## src/rtl/cpt_prescaler.sv

```systemverilog
// Programmable clock-enable prescaler feeding cpt_bin8.
// Emits a one-cycle tick every div+1 active cycles, continuous or one-shot.
module cpt_prescaler #(
  parameter int WIDTH = 8
) (
  input  logic             clk,
  input  logic             reset,
  input  logic             activate,
  input  logic             load,
  input  logic [WIDTH-1:0] div_in,
  input  logic             oneshot,
  output logic             tick,
  output logic             busy,
  output logic [WIDTH-1:0] div_cur
);

  typedef enum logic [1:0] {
    IDLE = 2'd0,
    RUN  = 2'd1,
    HALT = 2'd2
  } state_t;

  localparam logic [WIDTH-1:0] ONE = {{(WIDTH-1){1'b0}}, 1'b1};

  state_t           state;
  logic [WIDTH-1:0] cnt;
  logic [WIDTH-1:0] div_reg;

  // Control FSM with prescale counter; load overrides the state logic
  always_ff @(posedge clk) begin
    if (reset) begin
      state   <= IDLE;
      cnt     <= '0;
      div_reg <= '0;
      tick    <= 1'b0;
    end else if (load) begin
      div_reg <= div_in;
      cnt     <= '0;
      tick    <= 1'b0;
      if (state == HALT)
        state <= IDLE;
    end else begin
      unique case (state)
        IDLE: begin
          tick <= 1'b0;
          if (activate) begin
            state <= RUN;
            cnt   <= '0;
          end
        end
        RUN: begin
          if (activate) begin
            if (cnt == div_reg) begin
              cnt  <= '0;
              tick <= 1'b1;
              if (oneshot)
                state <= HALT;
            end else begin
              cnt  <= cnt + ONE;
              tick <= 1'b0;
            end
          end else begin
            tick <= 1'b0;
          end
        end
        HALT: begin
          tick <= 1'b0;
          cnt  <= '0;
          if (!activate)
            state <= IDLE;
        end
        default: begin
          state <= IDLE;
          cnt   <= '0;
          tick  <= 1'b0;
        end
      endcase
    end
  end

  assign busy    = (state == RUN);
  assign div_cur = div_reg;

endmodule
```

## config.mk

```make
export PLATFORM = ihp-sg13g2
export DESIGN_NAME = cpt_prescaler
export DESIGN_NICKNAME = d
export VERILOG_FILES = /design/src/rtl/cpt_prescaler.sv
export SDC_FILE = /design/constraint.sdc
export NUM_CORES = 1
export LEC_CHECK = 0
export BUFFER_PORTS_ARGS = -buffer_cell sg13g2_buf_2
export CAP_MARGIN = 15
export CORE_MARGIN = 20
export CORE_UTILIZATION = 40
export CTS_CLUSTER_SIZE = 8
export DETAILED_ROUTE_END_ITERATION = 8
export HOLD_SLACK_MARGIN = 0.12
export MAX_ROUTING_LAYER = Metal4
export PLACE_DENSITY = 0.62
export SYNTH_ARGS = -nofsm -noshare
export SYNTH_HDL_FRONTEND = slang
export SYNTH_SLANG_ARGS = --single-unit
```

## constraint.sdc

```tcl
create_clock -name clk -period 1 [get_ports clk]
set_input_delay 0.1 -clock clk [delete_from_list [all_inputs] [get_ports clk]]
set_output_delay 0.1 -clock clk [all_outputs]
set_load 0.005 [all_outputs]
```

== Yosys cells after proc, flatten, opt, wreduce, memory -nomap -nowiden ==
Index checks and enable logic that the tools add are counted.
W data, S select, Z words.

* Add/sub/neg operators: 1
* $mul: 0
* Divide/modulo/power cells: 0
* Magnitude comparators: 0
* Equality and inequality tests: 11
* Shift-type cells: 0
* Muxes and demuxes: 13
* Bitwise operators: 2
* Reductions and logical operators: 5

{| class="wikitable"
|+ Operators with widths
! operator !! number
|-
| $mux W8 || 3
|-
| $pmux W8 S2 || 1
|-
| $mux W2 || 7
|-
| $ne A3 B3 Y1 const B || 4
|-
| $add A8 B1 Y8 const B || 1
|-
| $eq A8 B8 Y1 || 1
|-
| $pmux W2 S3 || 1
|-
| $reduce_and A6 Y1 || 1
|-
| $ne A2 B2 Y1 const B || 2
|-
| $reduce_or A4 Y1 || 1
|-
| $ne A3 B2 Y1 const B || 1
|-
| $eq A2 B1 Y1 const B || 1
|-
| $eq A2 B2 Y1 const B || 1
|-
| $logic_not A2 Y1 || 1
|-
| $ne A2 B1 Y1 const B || 1
|-
| $not A1 Y1 || 2
|-
| $reduce_and A2 Y1 || 1
|-
| $reduce_or A2 Y1 || 1
|-
| $mux W1 || 1
|}

* Register bits after elaboration: 19
* Latch bits: 0
* Bits in writable memories: 0
* Memory bits (read-only): 0
* Bits of input ports: 13
* Output and inout bits: 10
* Word-level logic and storage cells: 36
* Memories kept: 0

== Logic depth before layout (Yosys ltp) ==
Gate-level depths: netlist of run 1.

* Word-level depth: 5
* Mapped depth: 5
* Mapped depth without buffers: 4

== Worst setup path before layout of run 1 ==
No wires, ideal clock.

* Path kind: reg-to-reg
* Start point: register cnt[3]
* End point: register cnt[2]
* Library setup time: 0.132 ns
* Arrival: 0.836 ns
* Required time: 0.868 ns
* Slack: 0.032 ns
* Stages on the path, launching flop included: 6
* Buffers on the path: 1
* Clock period less this slack: 0.968 ns
* Cell sequence: dfrbpq_1 -> xnor2_1 -> nand4_1 -> buf_4 -> o21ai_1 -> a22oi_1

* Longest elaborated chain between the ends: 4

{| class="wikitable"
|+ RTL lines
! item !! RTL line !! source
|-
| start: declaration || 26 || <nowiki>logic [WIDTH-1:0] cnt;</nowiki>
|-
| start signal: assignment || 59 || <nowiki>cnt <= cnt + ONE;</nowiki>
|-
| $eq A8 B8 Y1 || 53 || <nowiki>if (cnt == div_reg) begin</nowiki>
|-
| $mux W8 || 53 ||
|-
| $mux W8 || 52 || <nowiki>if (activate) begin</nowiki>
|-
| $pmux W8 S2 || 43 || <nowiki>unique case (state)</nowiki>
|}

Every way passes these cells. The select of a mux whose other input is x is not followed.
A chain may end at the register's enable or synchronous reset.

==> impl_metrics.ini, run 1 <==
[synth]
synthMuxAreaShare_pct = 0
synth_simple_gate_area_share_pct = 21.8
synthXorXnorAreaFrac_pct = 10.0
synth_area_sq_um = 1890
synth_comb_area_leader = simple AND/OR/NAND/NOR gates
ys_seq_area_share_pct = 49.4
yosysWarningCount = 1
synth_compound_area_share_pct = 13.2
syn_avg_cell_area_sq_um = 15.7
synth.distinct_cells = 21
ys_seq_elements = 19
syn_inst = 120

[clock_tree]
cts_made_buffers = 5
clkLatencyLatePin_ns = 0.19
cts_tree = built
clock-sinks = 19
clk_pin_slew_worst_paths_ns = 0.06
cts_root_buffer = buf_2
cts_buffer_depth = 2
htreeDepth = 2

[timing]
clock.fmax_ghz = 1.01
fin_skew_ns = 0.00468
setup_viol = 0
drv_fanout = 0
min_period_over_period_pct = 99.2
period_needed_ns = 0.992
fin_tns_setup_ns = 0
rsz0062_at_grt = true
worstMarginPinSlew_ns = 0.184
slew_headroom_pct = 92.7
slew_viol_final = 0
hold_violations = 0

[floorplanning]
taps = 0
rows = 17
initial_utilization_pct = 43.0
coreArea_sq_um = 4380
die-area_sq_um = 11800
fp.dieW_um = 109
io_pins = 23
die_y_um = 109

[routing]
wl_metal3_mm = 1.53
drt-vias-per-instance = 5.06
wl_metal4_um = 74
ant_nets = 0
routed_wl_mm = 3.87
drt-wirelength-per-cell_um = 19.2
wl_metal2_mm = 2.27
drc = 0
firstDrtPassIters = 4
dr_total_vias = 1023
top_layer_used = Metal4
drtIter0Drc = 48

[setup_path]
crit_family = buffers and inverters
path_max_fanout = 3
criticalPathCategory = register to register
critPathArrivalTime_ns = 1.06
cpMostUsedCell = buf_1
required_ns = 1.07
max_stage_delay_ns = 0.21
crit_slowest_cell = dfrbpq_2
start_kind = register
ff2ff_setup_slack_ns = 0.008
worstSetupEndpointType = register
cp_cell_sequence = buf_1 -> buf_1 -> buf_1 -> buf_1 -> buf_1 -> buf_1 -> buf_1 -> buf_1 -> nand2_1 -> a21oi_1
crit_buf_inv = 8

[placement]
port_buffers = 22
place_area_sq_um = 2290
post-dp-hpwl_mm = 2.80
gp_congestion = 0.633
place_inst = 171

[grt]
antenna_found_initial = 0
grt_use_total_pct = 6.21
grt_pass1_vias = 921
grt_overflow = 0
grt_first_pass_wirelength_mm = 5.80
grt_max_degree = 9

[layout]
stdcell_area_sq_um = 2670
fin_cells = 202
drive_gt1_share_pct = 24.8
antennaDiodeCount = 0
final_nets = 216
syn_to_final_growth_pct = 41.8
fin_util_pct = 61.0

[status]
status = finished clean

[run]
max_cap_violations = 0

[pwr]
power.density_nw_per_um2 = 572
leakage_nw = 118
irDropWorstVdd_mv = 4.06

[min_path]
hold_class = primary input to register
## registers in the layout, indices dropped and copies added, names as in the netlist
| register | cells |
|---|---|
| div_cur | 8 |
| state | 2 |
| cnt | 8 |
| tick | 1 |
## worst register-to-register path: cells and delay by family, from the launching register on
family | cells | stage delay, ns
AOI/OAI and AO/OA | 1 | 0.07
buffers and inverters | 8 | 0.55
DFF | 1 | 0.21
and+or+nand+nor | 1 | 0.05
## kinds of logic after synthesis
kind of cell,after synthesis
AOI/OAI and AO/OA,27
and+or+nand+nor,47
xor gates and xnor gates,13
other,1
DFF,19
buffers and inverters,13
## per-layer routing
| layer | vias to the layer above | global-route usage [%] |
|---|---|---|
| Metal1 | 569 | - |
| Metal2 | 431 | 12.5 |
| Metal3 | 23 | 6.15 |
| Metal4 | 0 | 0 |
| Metal5 | - | - |
## final timing paths
kind	from	end	cells past startpoint
max	div_cur[2]	div_cur[2]	10
min	reset	state[1]	4
max reg2reg	div_cur[2]	div_cur[2]	10
min reg2reg	div_cur[4]	div_cur[4]	2
## cells in the final DEF (no fill, tap or decap)
master / instances
a21oi_1: 17
a21oi_2: 1
a22oi_1: 2
and2_1: 2
buf_1: 27
buf_2: 31
buf_4: 1
buf_8: 1
dfrbpq_1: 6
dfrbpq_2: 13
dlygate4sd3_1: 9
inv_1: 8
nand2_1: 19
nand2b_1: 2
nand4_1: 5
nor2_1: 4
nor2b_1: 1
nor3_1: 4
nor3_2: 1
nor4_1: 4
nor4_2: 1
o21ai_1: 7
or2_1: 1
or2_2: 1
or3_1: 1
or4_1: 1
tiehi: 19
xnor2_1: 13
## metrics by stage
step                      hold WS, ns  power [mW]  setup WS [ns]
after global routing            0.139        1.59        -0.0525
after global placement          0.260        1.21        0.00261
final                           0.147        1.53        0.00836
after floorplan                 0.206        1.16         0.0322
after CTS                       0.125        1.50        0.00148
after detailed placement        0.258        1.22       -0.00558
## synthesized netlist by cell type, drive strengths merged
master	instances	area share [%]
nor3	5	2.4
or2	2	0.96
and2	2	0.96
o21ai	7	3.4
a22oi	2	1.2
nor4	5	2.9
nor2	4	1.5
nand2	19	7.3
xnor2	13	10
nand2b	2	0.96
dfrbpq	19	49
nand4	5	2.9
nor2b	1	0.48
or3	1	0.67
tiehi	1	0.39
inv	7	2.0
buf	6	3.2
a21oi	18	8.7
or4	1	0.77
## report_power, final
part	switching, mW	internal (mW)
clock	0.163	0.102
sequential	0.0129	1.06
combinational	0.0919	0.101
## repair_timing
item	4_1_cts	5_1_grt
setup buffers	3	13
setup endpoints to repair	1	11
pin swaps	1	10
gates resized for setup	4	16
hold buffers	9	0
hold endpoints to repair	9	0
## final cells by class
class / count / area [sq um]
clock buffers: 5 / 45.4
clock inverters: 1 / 5.44
fillers: 247 / 1710
inverters: 7 / 38.1
multi-input cells: 87 / 875
flip-flops and latches: 19 / 954
tie cells: 19 / 138
repair buffers: 64 / 617
No activity file was read; power rests on OpenSTA's default activity.
==> inputs of run 2 (changes only) <==
--- a/config.mk
+++ b/config.mk
@@ -13,7 +13,7 @@
 export DETAILED_ROUTE_END_ITERATION = 8
 export HOLD_SLACK_MARGIN = 0.12
 export MAX_ROUTING_LAYER = Metal4
-export PLACE_DENSITY = 0.62
+export PLACE_DENSITY_LB_ADDON = 0.08
 export SYNTH_ARGS = -nofsm -noshare
 export SYNTH_HDL_FRONTEND = slang
 export SYNTH_SLANG_ARGS = --single-unit
==> run 2 against run 1 <==
Compared with the run above:
- die area is the same
- sequential share of layout area grew 0.71 points
- via count shrank 2.2%
- clock skew shrank 0.0010 ns
- worst hold slack gained 0.0036 ns
- maximum frequency grew 0.69%
- routed wire length shrank 4.5%
- final area shrank 3.1%
- critical path type unchanged
- highest routed layer unchanged
==> impl_metrics.ini, run 2 (synthesis results as in run 1) <==
[routing]
drc = 0
wl_metal2_mm = 2.06
drtIter0Drc = 94
drt-wirelength-per-cell_um = 19.1
wl_metal4_um = 78
routed_wl_mm = 3.70
firstDrtPassIters = 4
wl_metal3_mm = 1.56
ant_nets = 0
dr_total_vias = 1000
drt-vias-per-instance = 5.15

[setup_path]
crit_slowest_cell = dfrbpq_1
required_ns = 1.06
worstSetupEndpointType = register
endpoint = cnt[1]
path_max_fanout = 3
ff2ff_setup_slack_ns = 0.02
critPathArrivalTime_ns = 1.05
worstSetupStartpoint = div_cur[2]
criticalPathCategory = register to register
start_kind = register
r2r-start = div_cur[2]
r2r-end = cnt[1]
max_stage_delay_ns = 0.21
rr_worst_depth = 6
cp_cell_sequence = xnor2_1 -> nand4_1 -> buf_4 -> buf_2 -> o21ai_1 -> a22oi_1

[timing]
hold_violations = 0
rsz0062_at_grt = true
fin_skew_ns = 0.00365
clock.fmax_ghz = 1.02
worstMarginPinSlew_ns = 0.165
slew_headroom_pct = 93.4
finalWorstSetupSlack_ns = 0.0151
setup_viol = 0
period_needed_ns = 0.985
slew_viol_final = 0
drv_fanout = 0
min_period_over_period_pct = 98.5

[layout]
drive_gt1_share_pct = 22.7
syn_to_final_growth_pct = 37.4
layout_commonest_cell = buf_2
layout_common_cells = 33 x buf_2, 19 x nand2_1, 19 x tiehi
antennaDiodeCount = 0
final_nets = 208
n_fill_cell = 249

[pwr]
leakage_nw = 123
power_mw = 1.51
power.density_nw_per_um2 = 582
irDropWorstVdd_mv = 5.45

[floorplanning]
fp.dieW_um = 109
coreArea_sq_um = 4380
die_y_um = 109
io_pins = 23
taps = 0
die-area_sq_um = 11800
rows = 17
initial_utilization_pct = 43.0

[clock_tree]
htreeDepth = 2
clkLatencyLatePin_ns = 0.19
clock-sinks = 19
cts_tree = built
cts_made_buffers = 5
cts_buffer_depth = 2
clk_pin_slew_worst_paths_ns = 0.06
cts_root_buffer = buf_2

[grt]
grt_overflow = 0
grt_max_degree = 9
grt_pass1_vias = 986
antenna_found_initial = 0
grt_first_pass_wirelength_mm = 5.82
grt_use_total_pct = 6.19

[placement]
post-dp-hpwl_mm = 2.82
gp_congestion = 0.629
port_buffers = 22
pre_cts_slack_ns = 0.00339

[status]
status = finished clean

[min_path]
hold_class = primary input to register

[run]
max_cap_violations = 0
## run 2: repair_timing
action / in CTS / in global routing
pin swaps: 1 / 5
setup buffers: 4 / 2
gates resized for setup: 1 / 11
endpoints found under the hold margin: 10 / 0
setup endpoints to repair: 1 / 11
hold buffers: 9 / 0
## run 2: how the worst min path moves through the flow
| stage | to | cells after the start | from | slack, ns |
|---|---|---|---|---|
| 5_1_grt | state[1] | 4 | oneshot | 0.14 |
| 2_1_floorplan | div_cur[1] | 2 | div_in[1] | 0.21 |
| 3_5_place_dp | state[0] | 2 | reset | 0.27 |
| 4_1_cts | state[1] | 4 | oneshot | 0.14 |
| 6_report | state[1] | 4 | oneshot | 0.15 |
| 3_3_place_gp | state[0] | 2 | reset | 0.26 |
## run 2: report_power, final
group / switching [mW] / total [mW] / internal (mW)
registers: 0.0130 / 1.07 / 1.05
clock network: 0.163 / 0.266 / 0.102
logic: 0.0844 / 0.176 / 0.0921
## run 2: metrics by stage
step,setup TNS [ns],hold slack (ns),utilization (%),instances,area [sq um]
floorplan,0,0.206,-,138,2020
finish,0,0.151,59.2,194,2590
CTS,0,0.145,58.0,192,2540
detailed placement,0,0.271,52.5,173,2300
global placement,0,0.264,52.5,173,2300
global route,-0.387,0.141,59.2,194,2590
## run 2: critical path, delay by kind of cell (launching register included)
family / cells / cell delay, ns
flops: 1 / 0.21
simple gates: 1 / 0.16
xor+xnor: 1 / 0.10
buf+inv: 2 / 0.20
compound gates: 2 / 0.19
## run 2: area by class of cell
cell class	instances	area (sq um)	share of cell area, %
Sequential cell	19	943	36.4
Timing Repair Buffer	56	553	21.4
Multi-Input combinational cell	87	867	33.5
Clock inverter	1	5.44	0.210
Tie cell	19	138	5.32
Inverter	7	38.1	1.47
Clock buffer	5	45.4	1.75
## run 2: per-layer routing
metal   up-vias  GRT usage, %  part of all wire [%]
Metal1      551             -                     -
Metal2      429          11.8                    56
Metal3       20          6.60                    42
Metal4        0             0                   2.1
Metal5        -             -                     0
